[src/rtl/serial_adder_hex.sv]
// serial_adder_hex: multi-cycle add/subtract unit that processes BITS_PER_CYCLE
// bits per clock through one registered carry, then latches the result and
// drives active-low seven-segment digits (result nibbles plus a carry digit).
//
// Ports:
//   clk    - system clock, all state on posedge
//   rst_n  - asynchronous active-low reset
//   start  - operation request, sampled only while idle
//   sub    - 0 = a + b + cin, 1 = a - b
//   a, b   - operands, captured on an accepted start
//   cin    - carry-in for add, ignored for subtract
//   busy   - high while beats are being processed
//   done   - one-cycle pulse, results valid from this cycle
//   sum    - latched result (modulo 2^WIDTH)
//   cout   - carry out; for subtract 1 means no borrow
//   ovf    - signed overflow
//   seg    - active-low gfedcba digits, nibble i at seg[7*i+6:7*i], cout on top digit
module serial_adder_hex #(
    parameter int WIDTH          = 8,
    parameter int BITS_PER_CYCLE = 1
) (
    input  logic                       clk,
    input  logic                       rst_n,
    input  logic                       start,
    input  logic                       sub,
    input  logic [WIDTH-1:0]           a,
    input  logic [WIDTH-1:0]           b,
    input  logic                       cin,
    output logic                       busy,
    output logic                       done,
    output logic [WIDTH-1:0]           sum,
    output logic                       cout,
    output logic                       ovf,
    output logic [7*(WIDTH/4+1)-1:0]   seg
);
    localparam int NDIG = WIDTH / 4 + 1;
    localparam int BPC  = BITS_PER_CYCLE;
    localparam int N    = WIDTH / BPC;
    localparam int CW   = N > 1 ? $clog2(N) : 1;

    typedef enum logic [1:0] {IDLE, RUN, DONE} state_t;

    state_t              r_state;
    logic [WIDTH-1:0]    r_a;
    logic [WIDTH-1:0]    r_b;
    logic [WIDTH-1:0]    r_res;
    logic                r_carry;
    logic [CW-1:0]       r_cnt;
    logic                r_busy;
    logic                r_done;
    logic [WIDTH-1:0]    r_sum;
    logic                r_cout;
    logic                r_ovf;
    logic [7*NDIG-1:0]   r_seg;

    logic [BPC:0]        w_c;
    logic [BPC-1:0]      w_beat;
    logic [WIDTH+BPC-1:0] w_cat;
    logic [WIDTH-1:0]    w_next_res;
    logic [7*NDIG-1:0]   w_seg;

    function automatic logic [6:0] hex7(input logic [3:0] n);
        case (n)
            4'h0: hex7 = 7'h40;
            4'h1: hex7 = 7'h79;
            4'h2: hex7 = 7'h24;
            4'h3: hex7 = 7'h30;
            4'h4: hex7 = 7'h19;
            4'h5: hex7 = 7'h12;
            4'h6: hex7 = 7'h02;
            4'h7: hex7 = 7'h78;
            4'h8: hex7 = 7'h00;
            4'h9: hex7 = 7'h10;
            4'hA: hex7 = 7'h08;
            4'hB: hex7 = 7'h03;
            4'hC: hex7 = 7'h46;
            4'hD: hex7 = 7'h21;
            4'hE: hex7 = 7'h06;
            default: hex7 = 7'h0E;
        endcase
    endfunction

    // Ripple through the beat's bits; on the final beat w_c[BPC-1] is the carry
    // into the word MSB and w_c[BPC] the carry out of it.
    always_comb begin
        w_c    = '0;
        w_beat = '0;
        w_c[0] = r_carry;
        for (int i = 0; i < BPC; i++) begin
            w_beat[i] = r_a[i] ^ r_b[i] ^ w_c[i];
            w_c[i+1]  = (r_a[i] & r_b[i]) | (w_c[i] & (r_a[i] ^ r_b[i]));
        end
    end

    // Beat bits enter the result from the MSB end, so after N beats the word is aligned.
    assign w_cat      = {w_beat, r_res} >> BPC;
    assign w_next_res = w_cat[WIDTH-1:0];

    always_comb begin
        w_seg = '0;
        for (int i = 0; i < NDIG - 1; i++)
            w_seg[7*i +: 7] = hex7(w_next_res[4*i +: 4]);
        w_seg[7*(NDIG-1) +: 7] = w_c[BPC] ? 7'h79 : 7'h40;
    end

    always_ff @(posedge clk or negedge rst_n) begin
        if (!rst_n) begin
            r_state <= IDLE;
            r_a     <= '0;
            r_b     <= '0;
            r_res   <= '0;
            r_carry <= 1'b0;
            r_cnt   <= '0;
            r_busy  <= 1'b0;
            r_done  <= 1'b0;
            r_sum   <= '0;
            r_cout  <= 1'b0;
            r_ovf   <= 1'b0;
            r_seg   <= {NDIG{7'h40}};
        end else begin
            r_done <= 1'b0;
            case (r_state)
                IDLE: if (start) begin
                    r_a     <= a;
                    r_b     <= sub ? ~b : b;
                    r_carry <= sub | cin;
                    r_cnt   <= CW'(N - 1);
                    r_busy  <= 1'b1;
                    r_state <= RUN;
                end
                RUN: begin
                    r_a     <= r_a >> BPC;
                    r_b     <= r_b >> BPC;
                    r_carry <= w_c[BPC];
                    r_res   <= w_next_res;
                    r_cnt   <= r_cnt - CW'(1);
                    if (r_cnt == '0) begin
                        r_state <= DONE;
                        r_busy  <= 1'b0;
                        r_done  <= 1'b1;
                        r_sum   <= w_next_res;
                        r_cout  <= w_c[BPC];
                        r_ovf   <= w_c[BPC] ^ w_c[BPC-1];
                        r_seg   <= w_seg;
                    end
                end
                default: r_state <= IDLE;
            endcase
        end
    end

    assign busy = r_busy;
    assign done = r_done;
    assign sum  = r_sum;
    assign cout = r_cout;
    assign ovf  = r_ovf;
    assign seg  = r_seg;
endmodule
[config.mk]
export PLATFORM = asap7
export DESIGN_NAME = serial_adder_hex
export DESIGN_NICKNAME = d
export VERILOG_FILES = /design/src/rtl/serial_adder_hex.sv
export SDC_FILE = /design/constraint.sdc
export NUM_CORES = 1
export LEC_CHECK = 0
export BUFFER_PORTS_ARGS = -buffer_cell BUFx2_ASAP7_75t_R
export CAP_MARGIN = 25
export CORE_MARGIN = 0.5
export CORE_UTILIZATION = 40
export CORNER = BC
export DETAILED_ROUTE_END_ITERATION = 10
export GPL_ROUTABILITY_DRIVEN = 0
export GPL_TIMING_DRIVEN = 1
export PLACE_DENSITY_LB_ADDON = 0.12
export SYNTH_ARGS = -nofsm -noshare
export SYNTH_HDL_FRONTEND = slang
export SYNTH_SLANG_ARGS = --single-unit
[constraint.sdc]
# times in ps, capacitances in fF
create_clock -name clk -period 560 [get_ports clk]
set_clock_uncertainty 10 [all_clocks]
set_input_delay 168 -clock clk [delete_from_list [all_inputs] [get_ports clk]]
set_output_delay 168 -clock clk [all_outputs]
set_load 0.5 [all_outputs]
==> impl_results.md, run 1 <==
- Status: completed
- DRT iter0 DRCs: 86
- Cts bufs inserted: 5
- DR WL M4: 45 um
- Clock latency on the worst-skew pair: 44 ps
- Final-report setup violation count: 0
- Slew Viols, Final: 0
- Root buffer cell: BUFx2
- M3 wire len: 367 um
- Detailed Route WL: 751 um
- Normalized max-slew margin: 38.5%
- Max rail drop VDD: 4.48 mV
- DR WL/cell: 1.58 um
- Fraction of the cycle the final worst path needs: 54.5%
- Setup Fix Bufs, Post-CTS: 0
- Syn. warnings: 2
- Setup TNS: 0 ps
- Congestion Overflow GR: 0
- Clk sinks: 55
- Min Clock Period, post-route: 305 ps
- Die width: 11.6 um
- Post-layout nets: 418
- P per Cell Area: 16200 mW/mm2
- Wire length on M2: 323 um
- Vias per cell: 6.12
- Mapped cell area: 44.8 um2
- Dpl ws: 264 ps
- Ant diodes: 0
- CTS Buffer Depth: 2
- Synthesis-to-layout area growth: 15.1%
- CTS tree: built
- HP Class: reg2reg
- WP data arrival: 325 ps
- Max FO, Critical Path: 31
- Antenna-violating nets left: 0
- Largest net degree at the start of global routing: 56
- Post-CTS resize count: 0
- Leakage: 23.6 nW
- Critical Path RT: 580 ps
- Vias in the first global route: 2787
- Startpoint Class: flop
- H-Tree Depth: 2
- Post-Syn Instances: 311
- Worst Tran Pin Value: 197 ps
- Final hold vios: 0
- Num ports: 54
- Initial core utilization: 40.4%
- Area leader, netlist: DFFASRHQNx1
- Die H: 11.6 um
- Yosys reg bits: 55
- Max-cap viol count: 0
- Seq/Total Area, Yosys: 46.5%
- Final worst-path setup slack: 255 ps
- Top cells by area, synth: DFFASRHQNx1, OA21x2, OR3x1
- Port Buf Inserts: 50
- Critical Path End Type: flop
- DRC Markers: 0
- RSZ-0062 raised after global routing: no
- Drt pass-1 iters: 3
- Critical Setup Path Class: reg2reg
- Fmax: 3.27 GHz
- Via count: 2909
- Synth Area per Inst: 0.144 um2
- Clock slew at reported path FFs: 36 ps
- Die ar.: 134 um2
- Core Area: 111 um2
- Hold-fix buffers, CTS: 0
- Yosys top cell area share: 46.5%
- First-pass GRT wire length: 1280 um
- Detailed Place HPWL: 510 um
- Gr usage total: 7.11%
- Cell Rows: 39
- Unique masters post-synth: 33
- Share of layout cells above drive strength 1: 34.5%
[final timing paths]
check,from,endpoint,slack (ps),cells after the start
min reg2reg,r_b[5],r_b[5],28,1
max,r_state[1],seg[5],255,5
max in group asynchronous,rst_n,seg[13],315,1
min,r_b[5],r_b[5],28,1
min in group asynchronous,rst_n,r_b[4],143,1
max reg2reg,r_state[1],seg[5],255,5
[worst max-delay path: stages, from the launching register on]
cell         delay [ps]
DFFASRHQNx1          67
INVx2                44
OR3x2                46
INVx2                50
OA211x2              51
AOI21x1              10
[per-stage QoR]
| step | cell area [um2] | hold WS, ps | total power, mW | instances | utilization, % |
|---|---|---|---|---|---|
| after global placement | 50.8 | 27.8 | 0.757 | 467 | 45.8 |
| after CTS | 51.6 | 28.1 | 0.840 | 475 | 46.5 |
| after global routing | 51.6 | 28.7 | 0.870 | 475 | 46.5 |
| after detailed placement | 50.8 | 28.0 | 0.761 | 467 | 45.8 |
| after floorplan | 47.3 | 26.6 | 0.699 | 367 | - |
| final | 51.6 | 27.9 | 0.833 | 475 | 46.5 |
[synthesized netlist by cell type]
cell,n
FAx1,1
BUFx2,16
OR2x2,1
TIELOx1,1
INVx2,5
NOR2x1,3
XNOR2x2,9
TIEHIx1,1
INVx1,44
OAI21x1,2
OR3x1,24
AO221x1,1
BUFx3,8
OAI22x1,7
OA21x2,24
AND3x1,6
BUFx4f,2
OA211x2,15
AND2x2,9
DFFASRHQNx1,55
AOI22x1,2
NAND3x1,1
AO21x1,18
MAJx2,2
NAND2x1,13
AO22x1,2
XOR2x2,3
BUFx6f,3
AOI21x1,14
OR4x1,3
AND4x1,6
OR3x2,1
OA22x2,9
[metal layers]
metal / GRT usage [%] / share of wire [%] / up-vias
M3: 14.3 / 49 / 121
M5: 1.72 / 1.9 / 0
M6: 0 / 0 / 0
M4: 1.91 / 6.0 / 24
M7: 0 / 0 / -
M2: 17.1 / 43 / 1619
M1: - / - / 1145
[power by group]
part / switching, mW / internal, mW / total (mW) / leakage, nW
clock network: 0.0480 / 0.0337 / 0.0817 / 0.647
logic: 0.183 / 0.235 / 0.418 / 16.6
registers: 0.0841 / 0.250 / 0.334 / 6.42
[placed cells by master (no fill, tap or decap), types with 5 or more instances in the layout]
cell / instances
TIEHIx1: 56
DFFASRHQNx1: 55
BUFx2: 55
INVx1: 44
OA21x2: 24
OR3x1: 24
AO21x1: 18
OA211x2: 15
AOI21x1: 14
NAND2x1: 13
AND2x2: 9
XNOR2x2: 9
OA22x2: 9
OAI22x1: 7
AND3x1: 6
AND4x1: 6
INVx2: 5
[cell families (layout without fill, tap and decap cells)]
logic type	after synthesis	in the layout	synth area share (%)
flops	55	55	46.5
buf+inv	78	108	10.6
fa+ha+maj	3	3	1.04
compound gates	94	94	23.8
xor+xnor	12	12	4.29
simple gates	67	67	13.6
other cells	2	58	0.195
[registers in the layout, summed over array words and instances (netlist names)]
| signal | cells |
|---|---|
| r_res | 7 |
| sum | 8 |
| busy | 1 |
| done | 1 |
| ovf | 1 |
| r_a | 8 |
| r_state | 2 |
| r_carry | 1 |
| r_cnt | 3 |
| seg | 15 |
| r_b | 8 |
[layout make-up]
cell class,count,area [um2]
clock buffer,7,0.773
clock inverter,1,0.0729
fill,615,59.3
inverter,49,2.22
multi-input combinational,176,19.1
sequential,55,20.8
tap,78,2.27
tie,58,2.54
timing repair buffer,51,3.73
Note: power is estimated with default switching activity, not from simulation.
==> inputs of run 2 (changes only) <==
Settings changed: ABC_AREA set to 1.
Clock period 560 ps to 310 ps, I/O delays scaled along.
==> run 2 against run 1 <==
First-iteration DRC count fell by 59%. Global-route usage fell by 0.23 points. Maximum frequency increased by 14%. Largest cell class is now multi-input combinational cells. Via count grew 1.5%. Largest power group unchanged. Synthesized cell count grew 7.4%. Final cell count grew 5.9%. Critical endpoint is now seg[13].
==> impl_results.md, run 2 <==
- Critical Path RT: 340 ps (was 580 ps)
- DR WL/cell: 1.49 um (was 1.58 um)
- Min Clock Period, post-route: 269 ps (was 305 ps)
- M4 Resource Use GR: 1.86% (was 1.91%)
- Normalized max-slew margin: 53.1% (was 38.5%)
- Post-Syn Instances: 334 (was 311)
- Vias per cell: 5.87 (was 6.12)
- First-pass GRT wire length: 1260 um (was 1280 um)
- DRT iter0 DRCs: 35 (was 86)
- Gr busiest metal: M2 (unchanged)
- Gr usage total: 6.88% (was 7.11%)
- Adder-cell share of the synthesized area: 0.435% (was 1.04%)
- Detailed Place HPWL: 533 um (was 510 um)
- H-Tree Depth: 2 (unchanged)
- Final hold vios: 0 (unchanged)
- Area leader, netlist: DFFASRHQNx1 (unchanged)
- Num ports: 54 (unchanged)
- Fin cells: 503 (was 475)
- DRC Markers: 0 (unchanged)
- Post-CTS resize count: 0 (unchanged)
- Hold-fix buffers, CTS: 0 (unchanged)
- Largest net degree at the start of global routing: 35 (was 56)
- Fraction of the mapped netlist area in compound gates: 21.3% (was 23.8%)
- Max FO, Critical Path: 7 (was 31)
- Clk sinks: 55 (unchanged)
- Synth top cells by count: DFFASRHQNx1, NOR2x1, INVx1 (was DFFASRHQNx1, INVx1, OA21x2, OR3x1, AO21x1)
- Commonest cells after routing, fill and taps aside: TIEHIx1, DFFASRHQNx1, NOR2x1, BUFx2, INVx1 (was TIEHIx1, DFFASRHQNx1, BUFx2)
- Largest family of logic cells by synthesized area: compound AO/OA/AOI/OAI gates (unchanged)
- Ys async rst share: 100% (unchanged)
- CTS tree: built (unchanged)
- Max rail drop VDD: 9.15 mV (was 4.48 mV)
- Detailed Route WL: 747 um (was 751 um)
- CTS Buffer Depth: 2 (unchanged)
- Flop pwr share: 35.6% (was 40.1%)
- Drt pass-1 iters: 2 (was 3)
- Slew Viols, Final: 0 (unchanged)
- Die H: 11.8 um (was 11.6 um)
- Unique masters post-synth: 31 (was 33)
- Post-synthesis simple-gate area fraction: 20.1% (was 13.6%)
- Critical Setup Path Class: reg2reg (unchanged)
- HP Class: reg2reg (unchanged)
- Initial core utilization: 41.4% (was 40.4%)
- Die width: 11.8 um (was 11.6 um)
- Worst Tran Pin Value: 150 ps (was 197 ps)
- Leakage: 24.0 nW (was 23.6 nW)
- Max-cap viol count: 0 (unchanged)
- Cts bufs inserted: 5 (unchanged)
- GR Util M2: 16.8% (was 17.1%)
- Synth Area per Inst: 0.140 um2 (was 0.144 um2)
- Post-Place Cells: 495 (was 467)
- Clock slew at reported path FFs: 22 ps (was 36 ps)
- Vias in the first global route: 2798 (was 2787)
- P per Cell Area: 29000 mW/mm2 (was 16200 mW/mm2)
- Via count: 2953 (was 2909)
- Top-count cell post-synth: DFFASRHQNx1 (unchanged)
- Core Area: 113 um2 (was 111 um2)
- Sw Share: 43.2% (was 37.8%)
- Share of layout cells above drive strength 1: 23.5% (was 34.5%)
- Setup Fix Bufs, Post-CTS: 0 (unchanged)
- Max reg flops: 15 (unchanged)
- Commonest non-fill, non-tap cell in the layout: TIEHIx1 (unchanged)
- WP data arrival: 299 ps (was 325 ps)
- Critical Path End Type: flop (unchanged)
- Final Hold Slack: 28.3 ps (was 27.9 ps)
- Antenna-violating nets left: 0 (unchanged)
- Startpoint Class: flop (unchanged)
- Die ar.: 140 um2 (was 134 um2)
- Mapped cell area: 46.9 um2 (was 44.8 um2)
- Post-layout nets: 446 (was 418)
- RSZ-0062 raised after global routing: no (unchanged)
- Root buffer cell: BUFx4 (was BUFx2)
- Main flop type after synthesis: DFFASRHQNx1 (unchanged)
- Syn. warnings: 2 (unchanged)
- Top cells by area, synth: DFFASRHQNx1, NOR2x1, AO21x1 (was DFFASRHQNx1, OA21x2, OR3x1)
- Status: completed (unchanged)
- Yosys top cell area share: 44.5% (was 46.5%)
- Cell Rows: 39 (unchanged)
- Final Power: 1.57 mW (was 833 uW)
- Seq/Total Area, Yosys: 44.5% (was 46.5%)
- NetSw: 679 uW (was 315 uW)
- Clk network pwr share: 10.4% (was 9.8%)
- Clock latency on the worst-skew pair: 45 ps (was 44 ps)
- Fraction of the cycle the final worst path needs: 86.7% (was 54.5%)
- Comb power frac: 54.0% (was 50.1%)
- Ant diodes: 0 (unchanged)
- Port Buf Inserts: 50 (unchanged)
- Global-route track usage on M3: 13.5% (was 14.3%)
- Setup TNS: 0 ps (unchanged)
- Congestion Overflow GR: 0 (unchanged)
- XOR/XNOR share of the synthesized area: 3.76% (was 4.29%)
- Yosys reg bits: 55 (unchanged)
- Final-report setup violation count: 0 (unchanged)
- Internal power: 894 uW (was 519 uW)
- Fmax: 3.72 GHz (was 3.27 GHz)
- Synthesis-to-layout area growth: 15.5% (was 15.1%)
==> run 2: area by class of cell <==
class	count	area, um2
fill	611	59.0
clock buffer	7	0.919
tap	78	2.27
sequential	55	20.8
timing repair buffer	55	4.08
tie	58	2.54
clock inverter	1	0.0729
inverter	46	2.10
multi-input combinational	203	21.3
==> run 2: path summary, 6_finish.rpt <==
check,slack [ps],start,cells after the start,to
max reg2reg,41,r_carry,5,seg[13]
min in group asynchronous,43,rst_n,1,r_a[6]
max,41,r_carry,5,seg[13]
max in group asynchronous,180,rst_n,2,sum[7]
min,28,seg[2],1,seg[2]
min reg2reg,28,seg[2],1,seg[2]
==> run 2: critical path, stage by stage (launching register included) <==
cell	delay, ps
DFFASRHQNx1	54
FAx1	111
INVx1	43
NOR3x1	23
AOI21x1	14
OAI21x1	8
==> run 2: power by group through the flow <==
| stage | sequential, mW | combinational, mW | clock [mW] |
|---|---|---|---|
| after CTS | 0.561 | 0.857 | 0.166 |
| after global routing | 0.570 | 0.899 | 0.173 |
| final | 0.561 | 0.849 | 0.163 |
| after global placement | 0.569 | 0.852 | 0 |
| after detailed placement | 0.569 | 0.854 | 0 |
| after floorplan | 0.506 | 0.809 | 0 |
==> run 2: per-layer routing <==
metal / wire length [um] / vias to the layer above
M2: 317 / 1644
M1: - / 1162
M5: 17 / 0
M7: 0 / -
M4: 50 / 29
M3: 361 / 118
M6: 0 / 0
==> run 2: cells by family (layout without fill, tap and decap cells) <==
kind of cell / after synthesis / count (layout)
buffers and inverters: 74 / 109
flip-flops: 55 / 55
AO/OA/AOI/OAI: 92 / 92
other: 2 / 58
XOR/XNOR: 11 / 11
AND/OR/NAND/NOR: 99 / 99
adder cells (fa/ha/maj): 1 / 1
==> run 2: per-stage QoR <==
step | util [%] | setup slack (ps) | area [um2]
after floorplan | - | 107 | 49.3
after global placement | 47.0 | 42.6 | 53.2
after detailed placement | 47.0 | 41.2 | 53.2
after CTS | 47.9 | 38.5 | 54.2
after global routing | 47.9 | 24.5 | 54.2
final | 47.9 | 41.2 | 54.2
